File: config.mk
export PLATFORM = ihp-sg13g2
export DESIGN_NAME = mem_port_arbiter
export DESIGN_NICKNAME = d
export VERILOG_FILES = /design/src/rtl/mem_port_arbiter.sv
export SDC_FILE = /design/constraint.sdc
export NUM_CORES = 1
export LEC_CHECK = 0
export ABC_AREA = 1
export BUFFER_PORTS_ARGS = -buffer_cell sg13g2_buf_2
export CORE_ASPECT_RATIO = 0.75
export CORE_MARGIN = 22
export CORE_UTILIZATION = 47
export DETAILED_ROUTE_END_ITERATION = 10
export PLACE_DENSITY = 0.87
export SLEW_MARGIN = 20
export SYNTH_ARGS = -nofsm -noshare
export SYNTH_HDL_FRONTEND = slang
export SYNTH_SLANG_ARGS = --single-unit
File: constraint.sdc
create_clock -name clk -period 2.95 [get_ports clk]
set_clock_uncertainty 0.15 [all_clocks]
set_input_delay 0.1475 -clock clk [delete_from_list [all_inputs] [get_ports clk]]
set_output_delay 0.1475 -clock clk [all_outputs]
set_load 0.02 [all_outputs]
File: src/rtl/mem_port_arbiter.sv
// Arbitrates the fetch and memory-stage requesters onto one fixed-latency RAM port.
// Optional ARB_ROUND_ROBIN_EN alternates grants on contention; default is mem-over-fetch priority.
module mem_port_arbiter #(
    parameter int MEM_LATENCY = 2
) (
    input  logic        clk,
    input  logic        reset,
    input  logic        if_req_w,
    input  logic [31:0] if_addr_w,
    output logic [31:0] if_rdata_l,
    output logic        if_ack_l,
    input  logic        mem_req_w,
    input  logic        mem_we_w,
    input  logic        mem_byte_w,
    input  logic [31:0] mem_addr_w,
    input  logic [31:0] mem_wdata_w,
    output logic [31:0] mem_rdata_l,
    output logic        mem_ack_l,
    output logic        ram_en_l,
    output logic        ram_we_l,
    output logic [3:0]  ram_wmask_l,
    output logic [31:0] ram_addr_l,
    output logic [31:0] ram_wdata_l,
    input  logic [31:0] ram_rdata_w,
    output logic        arb_busy_l
);

    typedef enum logic [1:0] {IDLE, ACCESS, DONE} state_t;

    state_t      state, state_nxt;
    logic [3:0]  cnt;
    logic        owner_mem;
    logic        lat_we;
    logic        lat_byte;
    logic [1:0]  lat_lane;
    logic        any_req;
    logic        grant_mem;
    logic        grant_store;
    logic        last_cnt;
    logic [31:0] sel_addr;
    logic [3:0]  wmask_nxt;
    logic [31:0] wdata_nxt;
    logic [7:0]  load_byte;
    logic [31:0] load_data;

    assign any_req  = if_req_w | mem_req_w;
    assign last_cnt = (cnt == 4'd1);

`ifdef ARB_ROUND_ROBIN_EN
    logic last_grant_mem;

    // Contended grant goes to whichever port did not win last time.
    assign grant_mem = mem_req_w & (~if_req_w | ~last_grant_mem);

    always_ff @(posedge clk or posedge reset) begin
        if (reset)
            last_grant_mem <= 1'b0;
        else if (state == IDLE && any_req)
            last_grant_mem <= grant_mem;
    end
`else
    assign grant_mem = mem_req_w;
`endif

    assign grant_store = grant_mem & mem_we_w;
    assign sel_addr    = grant_mem ? mem_addr_w : if_addr_w;

    always_comb begin
        wmask_nxt = 4'h0;
        wdata_nxt = 32'h0;
        if (grant_store) begin
            if (mem_byte_w) begin
                wmask_nxt = 4'b0001 << mem_addr_w[1:0];
                wdata_nxt = {4{mem_wdata_w[7:0]}};
            end else begin
                wmask_nxt = 4'hF;
                wdata_nxt = mem_wdata_w;
            end
        end
    end

    always_comb begin
        load_byte = ram_rdata_w[7:0];
        case (lat_lane)
            2'd1:    load_byte = ram_rdata_w[15:8];
            2'd2:    load_byte = ram_rdata_w[23:16];
            2'd3:    load_byte = ram_rdata_w[31:24];
            default: load_byte = ram_rdata_w[7:0];
        endcase
        load_data = lat_byte ? {{24{load_byte[7]}}, load_byte} : ram_rdata_w;
    end

    always_ff @(posedge clk or posedge reset) begin
        if (reset)
            state <= IDLE;
        else
            state <= state_nxt;
    end

    always_comb begin
        state_nxt = state;
        case (state)
            IDLE:    if (any_req) state_nxt = ACCESS;
            ACCESS:  if (last_cnt) state_nxt = DONE;
            DONE:    state_nxt = IDLE;
            default: state_nxt = IDLE;
        endcase
    end

    assign arb_busy_l = (state != IDLE);

    always_ff @(posedge clk or posedge reset) begin
        if (reset) begin
            cnt         <= 4'd0;
            owner_mem   <= 1'b0;
            lat_we      <= 1'b0;
            lat_byte    <= 1'b0;
            lat_lane    <= 2'd0;
            if_rdata_l  <= 32'h0;
            mem_rdata_l <= 32'h0;
            if_ack_l    <= 1'b0;
            mem_ack_l   <= 1'b0;
            ram_en_l    <= 1'b0;
            ram_we_l    <= 1'b0;
            ram_wmask_l <= 4'h0;
            ram_addr_l  <= 32'h0;
            ram_wdata_l <= 32'h0;
        end else begin
            if_ack_l  <= 1'b0;
            mem_ack_l <= 1'b0;
            case (state)
                IDLE: begin
                    if (any_req) begin
                        owner_mem   <= grant_mem;
                        lat_we      <= grant_store;
                        lat_byte    <= grant_mem & mem_byte_w;
                        lat_lane    <= sel_addr[1:0];
                        cnt         <= 4'(MEM_LATENCY);
                        ram_en_l    <= 1'b1;
                        ram_we_l    <= grant_store;
                        ram_wmask_l <= wmask_nxt;
                        ram_addr_l  <= sel_addr & ~32'h3;
                        ram_wdata_l <= wdata_nxt;
                    end
                end
                ACCESS: begin
                    cnt <= cnt - 4'd1;
                    if (last_cnt) begin
                        ram_en_l    <= 1'b0;
                        ram_we_l    <= 1'b0;
                        ram_wmask_l <= 4'h0;
                        ram_addr_l  <= 32'h0;
                        ram_wdata_l <= 32'h0;
                        if (owner_mem) begin
                            mem_ack_l <= 1'b1;
                            if (!lat_we)
                                mem_rdata_l <= load_data;
                        end else begin
                            if_ack_l   <= 1'b1;
                            if_rdata_l <= ram_rdata_w;
                        end
                    end
                end
                default: ;
            endcase
        end
    end

endmodule

==> impl_metrics.ini, run 1 <==
[status]
status = finished with violations
violations = max-fanout violations

[cts]
ctsLongestPathBuffers = 3
clockRootBuffer = buf_8
cts_tree = built
htree_levels = 5
cts_resized = 0
clk_pin_slew_ps = 30
cts_setup_buffers = 0
cts_buffers = 49
clkLatencyLatePin_ps = 360
cts.sinks = 145

[layout]
seqCellArea_um2 = 7100
diodes = 0
drive_above_1_share = 0.288
multiInputGateArea_um2 = 4820
final.fill_count = 1213
fin_nets = 1443
syn_to_final_growth_pct = 46.6

[sta]
slew_headroom = 0.862
setup_viol = 0
fmax_mhz = 497
period_share = 0.683
hold_viol = 0
slew_viol_final = 0
fin_ws_ps = 936
fanout_violations = 1
rsz0062_at_grt = false
worstMarginPinSlew_ps = 346
fin_tns_setup_ps = 0
fin_crit_ps = 2010

[grt]
grt.busiest_layer = Metal2
grt_pass1_wl_um = 58700
gr-usage-metal2 = 0.285
grt_pass1_vias = 7953
grt_max_degree = 17
antenna_found_initial = 0
grt_overflow_total = 0
track_usage = 0.116
grt_util_metal4 = 0.00768
metal3_usage = 0.182

[drt]
routedWlPerCell_um = 30.0
avgViaCountPerCell = 5.80
routed_wl_um = 39600
ant_nets = 0
first_pass_iters = 4
drt_iter0_drc = 471
route.detailed.drc = 0
num_vias = 7664

[setup_path]
arrival_ps = 2100
crit_family = buffers and inverters
crit_slowest_cell = dlygate4sd3_1
ff2ff_path_depth = 11
worstSetupPathType = in2reg
path_cells = dlygate4sd3_1 -> buf_2 -> buf_1 -> buf_1 -> buf_1 -> buf_1 -> nand2b_1 -> o21ai_1 -> dlygate4sd3_1 -> o21ai_1
crit_top_cell = buf_1
cp.required_ps = 3040
r2r_slack_ps = 1110
regToRegStartpoint = cnt[0]
cp_num_buf_inv = 7
startpoint_type = primary input
crit_start = mem_req_w
r2r-end = ram_wdata_l[31]
worst_path_largest_cell_delay_ps = 410
cp-end-kind = flop
critPathMaxFanout = 8

[worst_hold_path]
hold_depth = 3
worst_hold_path_type = in2reg
min_from = mem_byte_w
min_to = lat_byte

[place]
hpwl_um = 27800
pre_cts_ws_ps = 1260
io_buffers = 268
gp_congestion = 0.596

[power_and_ir_drop]
p_sw_mw = 2.79
p_int_mw = 6.79
irDropWorstVdd_uv = 7910
power_switching_share = 0.291
powerDensity_nw_per_um2 = 497
seq_power_share = 0.447
share_comb_of_total_power = 0.309
p_leak_nw = 717
clkPwrFrac = 0.244

[die]
io_pins = 271
dieArea_um2 = 44800
die_w_um = 237
chipHeight_um = 189
n_tap_cell = 0
initial_core_util = 0.474
core_area_um2 = 27700
floorplan.rows = 38

[synth]
yosysTopAreaCellShare = 0.540
syn_inst = 813
yosysTopAreaCell = dfrbpq_1
syn-cell-area_um2 = 13200
syn_area_per_cell_um2 = 16.2
synth_area_leaders = dfrbpq_1 (54%), o21ai_1 (9.6%), nand3_1 (7.3%)
ys_seq_elements = 145
synth_warnings = 1
yosysSeqAreaShare = 0.540
synth_cell_types = 24

[run]
maxCapViolCount = 0
-- synth_stat cells (all sizes together) --
cell and n:
nor2b 26, nand3 106, a21oi 31, o21ai 139
inv 69, tielo 1, dfrbpq 145, a21o 3
buf 59, nand2b 57, nor3 3, nor2 38
nand2 136
-- worst register-to-register path: stages, from the launching register on --
cell	delay [ps]
dfrbpq_1	200
inv_2	50
nor2_1	70
nand2_2	70
inv_2	40
nand2_2	100
buf_1	180
buf_1	180
buf_1	170
nand3_1	70
o21ai_1	50
dlygate4sd3_1	390
-- worst max path at each step --
stage          slack, ps  cells after the start              to
2_1_floorplan       1180                      1          cnt[0]
3_3_place_gp        1340                     11   if_rdata_l[2]
3_5_place_dp        1260                     11   if_rdata_l[4]
4_1_cts             1110                      9  ram_addr_l[31]
5_1_grt              880                     10  ram_addr_l[31]
6_report             940                     10  ram_addr_l[31]
-- metrics by stage --
stage                     cell area (um^2)  utilization  power, mW  instances  hold slack [ps]
after CTS                            19300        0.695       9.55       1322             12.8
after global routing                 19300        0.695       10.0       1322             17.6
final                                19300        0.695       9.59       1322             26.8
after global placement               15500        0.560       7.01       1125              132
after detailed placement             15500        0.560       7.08       1125              136
after floorplan                      13200            -       6.00        814             96.9
-- power by group through the flow --
| stage | Sequential, mW | Clock, mW | Combinational [mW] |
|---|---|---|---|
| 6_report | 4.28 | 2.34 | 2.97 |
| 5_1_grt | 4.34 | 2.44 | 3.23 |
| 4_1_cts | 4.27 | 2.34 | 2.94 |
| 3_5_place_dp | 4.28 | 0 | 2.81 |
| 3_3_place_gp | 4.27 | 0 | 2.74 |
| 2_1_floorplan | 4.70 | 0 | 1.30 |
-- state kept, by name, summed over array words and instances (netlist names), 2 cells and up --
register and cells:
ram_addr_l 30, if_rdata_l 32, mem_rdata_l 32, cnt 4, lat_lane 2, ram_wmask_l 4, state 2, ram_wdata_l 32
-- metal layers --
metal | wire, um | part of all wire
Metal3 | 17100 | 0.43
Metal4 | 2050 | 0.052
Metal2 | 20400 | 0.52
Metal5 | 29 | 0.00073
-- cells in the final DEF, fill, tap and decap left out, drive strengths merged --
master and n:
a21o 3, a21oi 31, buf 419, dfrbpq 145
dlygate4sd3 133, inv 84, nand2 136, nand2b 57
nand3 106, nor2 38, nor2b 26, nor3 3
o21ai 139, tielo 2
-- kinds of logic (layout without fill, tap and decap cells) --
| family | count (synthesis) | in the layout | synth area share |
|---|---|---|---|
| and+or+nand+nor | 366 | 366 | 0.247 |
| DFF | 145 | 145 | 0.540 |
| AOI/OAI and AO/OA | 173 | 173 | 0.120 |
| other | 1 | 2 | 0.000552 |
| buffers and inverters | 128 | 636 | 0.0926 |
-- area by class of cell --
class                   count  share of cell area
flip-flops and latches    145               0.369
repair buffers            503               0.277
multi-input cells         539               0.250
clock buffers              49              0.0780
inverters                  69              0.0211
clock inverters            15             0.00424
tie cells                   2            0.000753
-- timing repair --
item | 4_1_cts | 5_1_grt
endpoints found under the hold margin | 135 | 0
endpoints found under the setup margin | 0 | 0
hold buffers | 133 | 0
Note: power is estimated with default switching activity, not from simulation.
==> run 2, diff against run 1 <==
==> constraint.sdc (replaced) <==
create_clock -name clk -period 1.75 [get_ports clk]
set_clock_uncertainty 0.15 [all_clocks]
set_input_delay 0.0875 -clock clk [delete_from_list [all_inputs] [get_ports clk]]
set_output_delay 0.0875 -clock clk [all_outputs]
set_load 0.02 [all_outputs]
==> impl_metrics.ini, run 2 (same netlist as run 1, synthesis figures left out) <==
[layout]
instances_no_fill = 1349
syn_to_final_growth_pct = 49.9
final_common_cell = buf_2
diodes = 0
final_area_um2 = 19700
top_regs = if_rdata_l: 32 flops, mem_rdata_l: 32 flops, ram_wdata_l: 32 flops
final_util = 0.711
fin_nets = 1470
final.fill_count = 1218
final_cell_mix = buf_2 (278), dlygate4sd3_1 (149), dfrbpq_1 (145), o21ai_1 (139), nand2_1 (130)
drive_above_1_share = 0.294

[cts]
clockRootBuffer = buf_8
cts.sinks = 145
htree_levels = 5
clk_pin_slew_ps = 30
clkLatencyLatePin_ps = 370
cts_tree = built
ctsLongestPathBuffers = 3
cts_buffers = 49

[die]
chipHeight_um = 189
n_tap_cell = 0
io_pins = 271
die_w_um = 237
initial_core_util = 0.474
dieArea_um2 = 44800
core_area_um2 = 27700
floorplan.rows = 38

[grt]
track_usage = 0.120
grt_overflow_total = 0
antenna_found_initial = 0
grt_pass1_wl_um = 60700
grt_pass1_vias = 8000
grt_max_degree = 17

[setup_path]
cp.required_ps = 1840
cp-end-kind = flop
crit_start = cnt[0]
startpoint_type = flop
arrival_ps = 1760
worstSetupPathType = reg2reg
critPathMaxFanout = 8
regToRegStartpoint = cnt[0]

[sta]
period_share = 0.951
fin_crit_ps = 1670
setup_viol = 0
slew_viol_final = 0
fin_ws_ps = 84.9
slew_headroom = 0.855
fmax_mhz = 601
worstMarginPinSlew_ps = 364
hold_viol = 0
fanout_violations = 1

[drt]
routed_wl_um = 41300
metal3_wirelength_um = 17100
avgViaCountPerCell = 5.92
route.detailed.drc = 0
wirelength_metal2_um = 21000
ant_nets = 0
metal4WireLength_um = 3190
first_pass_iters = 5
num_vias = 7980
routedWlPerCell_um = 30.6
drt_iter0_drc = 639

[place]
hpwl_um = 28300
dpl.cell_count = 1136
gp_congestion = 0.601
pre_cts_ws_ps = 241
dpl_cell_area_um2 = 15700
io_buffers = 268

[power_and_ir_drop]
irDropWorstVdd_uv = 19700
powerDensity_nw_per_um2 = 831
power.total_mw = 16.4
p_leak_nw = 697

[status]
status = finished with violations
violations = max-fanout violations

[worst_hold_path]
worst_hold_path_type = in2async

[run]
maxCapViolCount = 0
[run 2: cell count changes in the layout (fill, tap and decap cells not counted), sizes merged]
cell         delta
buf            +11
dlygate4sd3    +16
[run 2: where the power goes]
group          total (mW)  internal [mW]  switching, mW
Combinational        5.17           2.18           3.00
Sequential           7.25           6.65          0.595
Clock                3.96           2.73           1.22
Total                16.4           11.6           4.81
[run 2: routing by layer]
layer | up-vias | part of all wire | GRT usage
Metal4 | 4 | 0.077 | 0.0144
Metal2 | 3753 | 0.51 | 0.302
Metal5 | - | 0.00024 | 0
Metal1 | 3826 | - | -
Metal3 | 397 | 0.42 | 0.179
[run 2: layout make-up]
type	count	area, um^2	share of cell area
Clock inverter	15	81.6	0.00414
Inverter	69	406	0.0206
Multi-Input combinational cell	539	4820	0.245
Sequential cell	145	7100	0.360
Clock buffer	49	1500	0.0763
Timing Repair Buffer	530	5780	0.293
Tie cell	2	14.5	0.000737
[run 2: path summary, 6_finish.rpt]
check                                   to  slack (ps)  cells after the start
setup / recovery           ram_wdata_l[27]          80                     10
hold / removal             ram_wdata_l[11]          20                      3
setup reg to reg           ram_wdata_l[27]          80                     10
hold reg to reg             mem_rdata_l[0]         140                      2
max in group asynchronous  ram_wdata_l[12]         930                      5
min in group clk                    cnt[0]          50                      4
[run 2: through the flow]
stage	hold WS [ps]	setup TNS (ps)
final	23.5	0
after global placement	109	0
after CTS	9.08	0
after floorplan	36.9	0
after detailed placement	116	0
after global routing	3.46	-1.25
[run 2: worst max-delay path, stage by stage (launching register included)]
cell and delay [ps]:
dfrbpq_1 200, inv_2 40, nor2_1 90, nand2_2 80, inv_2 50, nand2_2 60, buf_1 180, buf_1 190
nand3_1 70, o21ai_1 50, dlygate4sd3_1 380
[run 2: repair_timing]
action / CTS / global route
setup buffers: 0 / 0
endpoints found under the hold margin: 136 / 0
gates resized for setup: 0 / 2
hold buffers: 149 / 0
endpoints found under the setup margin: 0 / 3
==> run 3, diff against run 2 <==
==> constraint.sdc (replaced) <==
create_clock -name clk -period 1.5 [get_ports clk]
set_clock_uncertainty 0.15 [all_clocks]
set_input_delay 0.075 -clock clk [delete_from_list [all_inputs] [get_ports clk]]
set_output_delay 0.075 -clock clk [all_outputs]
set_load 0.02 [all_outputs]
==> impl_metrics.ini, run 3 (same netlist as run 1, synthesis figures left out) <==
[status]
status = finished with violations
violations = max-fanout violations

[die]
initial_core_util = 0.474
floorplan.rows = 38
dieArea_um2 = 44800
die_w_um = 237
io_pins = 271
chipHeight_um = 189
n_tap_cell = 0
core_area_um2 = 27700

[drt]
wirelength_metal2_um = 21700
drt_iter0_drc = 600
routedWlPerCell_um = 30.9
avgViaCountPerCell = 5.95
routed_wl_um = 41900
first_pass_iters = 7
num_vias = 8055
metal4WireLength_um = 2730
route.detailed.drc = 0
metal3_wirelength_um = 17400
ant_nets = 0

[layout]
diodes = 0
final_common_cell = buf_2
drive_above_1_share = 0.298
fin_nets = 1475
top_regs = if_rdata_l: 32 flops, mem_rdata_l: 32 flops, ram_wdata_l: 32 flops
final_cell_mix = buf_2 (282), dfrbpq_1 (145), dlygate4sd3_1 (143), o21ai_1 (139), nand2_1 (129)
syn_to_final_growth_pct = 49.8

[cts]
ctsLongestPathBuffers = 3
clkLatencyLatePin_ps = 360
cts_tree = built
htree_levels = 5
clockRootBuffer = buf_8
cts.sinks = 145
cts_buffers = 49
clk_pin_slew_ps = 30

[grt]
grt_pass1_vias = 7898
metal3_usage = 0.183
gr-usage-metal2 = 0.315
antenna_found_initial = 0
grt_overflow_total = 0
grt_pass1_wl_um = 61700
track_usage = 0.123
grt.busiest_layer = Metal2
grt_util_metal4 = 0.00681
grt_max_degree = 17

[sta]
fin_tns_setup_ps = 0
fanout_violations = 1
period_share = 0.925
slew_headroom = 0.846
worstMarginPinSlew_ps = 386
hold_viol = 0
rsz0062_at_grt = false
setup_viol = 0
fin_ws_ps = 113
fmax_mhz = 721
slew_viol_final = 0
fin_crit_ps = 1390
hold_ws_ps = 47.3

[setup_path]
cp.required_ps = 1570
path_cells = nor2_2 -> inv_1 -> nor2_2 -> inv_2 -> buf_8 -> buf_1 -> buf_1 -> nand3_1 -> o21ai_1
arrival_ps = 1460
critPathMaxFanout = 8
crit_slowest_cell = dfrbpq_1
cp-end-kind = flop
crit_family = buffers and inverters
worstSetupPathType = reg2reg
cp_num_buf_inv = 5
startpoint_type = flop
worst_path_largest_cell_delay_ps = 220

[power_and_ir_drop]
p_int_mw = 13.5
power_switching_share = 0.296
p_sw_mw = 5.67
seq_power_share = 0.441
p_leak_nw = 695
share_comb_of_total_power = 0.317
power.total_mw = 19.2
powerDensity_nw_per_um2 = 972
clkPwrFrac = 0.241
irDropWorstVdd_uv = 22300

[run]
maxCapViolCount = 0

[worst_hold_path]
worst_hold_path_type = in2reg

[place]
pre_cts_ws_ps = 113
hpwl_um = 28600
gp_congestion = 0.593
io_buffers = 268
## run 3: timing repair
item,in CTS,in global routing
resized for setup,0,8
setup buffers,0,0
hold buffers,143,0
endpoints found under the setup margin,0,13
hold endpoints to repair,151,0
## run 3: cell type report
type	instances	area [um^2]
clock buffer	49	1500
inverter	69	410
clock inverter	15	81.6
fill	1202	8010
multi-input combinational	539	4830
timing repair buffer	535	5760
sequential	145	7100
tie	2	14.5
## run 3: path summary, 6_finish.rpt
check	start	endpoint	slack (ps)	cells past startpoint
max	state[0]	ram_addr_l[22]	110	9
min	mem_req_w	cnt[0]	50	4
max reg2reg	state[0]	ram_addr_l[22]	110	9
min reg2reg	ram_wmask_l[3]	ram_wmask_l[3]	140	2
max in group asynchronous	reset	ram_wdata_l[14]	400	5
min in group asynchronous	reset	mem_rdata_l[20]	330	4
## run 3: per-stage QoR
| stage | instance area, um^2 | utilization | cells |
|---|---|---|---|
| final | 19700 | 0.711 | 1354 |
| after global routing | 19700 | 0.711 | 1354 |
| after CTS | 19700 | 0.710 | 1354 |
| after detailed placement | 15800 | 0.569 | 1147 |
| after global placement | 15800 | 0.568 | 1146 |
| after floorplan | 13200 | - | 814 |
## run 3: tightest hold or removal path: stages
cell    delay, ps
buf_2         110
nor2_1         80
a21o_1        140
a21o_1        110
## run 3: power by group through the flow
| stage | Sequential [mW] | Clock, mW | Combinational, mW |
|---|---|---|---|
| after global placement | 8.37 | 0 | 5.51 |
| after floorplan | 9.23 | 0 | 2.56 |
| after global routing | 8.56 | 4.84 | 6.58 |
| after CTS | 8.41 | 4.62 | 5.96 |
| final | 8.45 | 4.62 | 6.08 |
| after detailed placement | 8.42 | 0 | 5.67 |
## run 3: layer usage
metal | vias up | part of all wire
Metal4 | 4 | 0.065
Metal1 | 3839 | -
Metal2 | 3780 | 0.52
Metal3 | 432 | 0.42
Metal5 | - | 0.00029
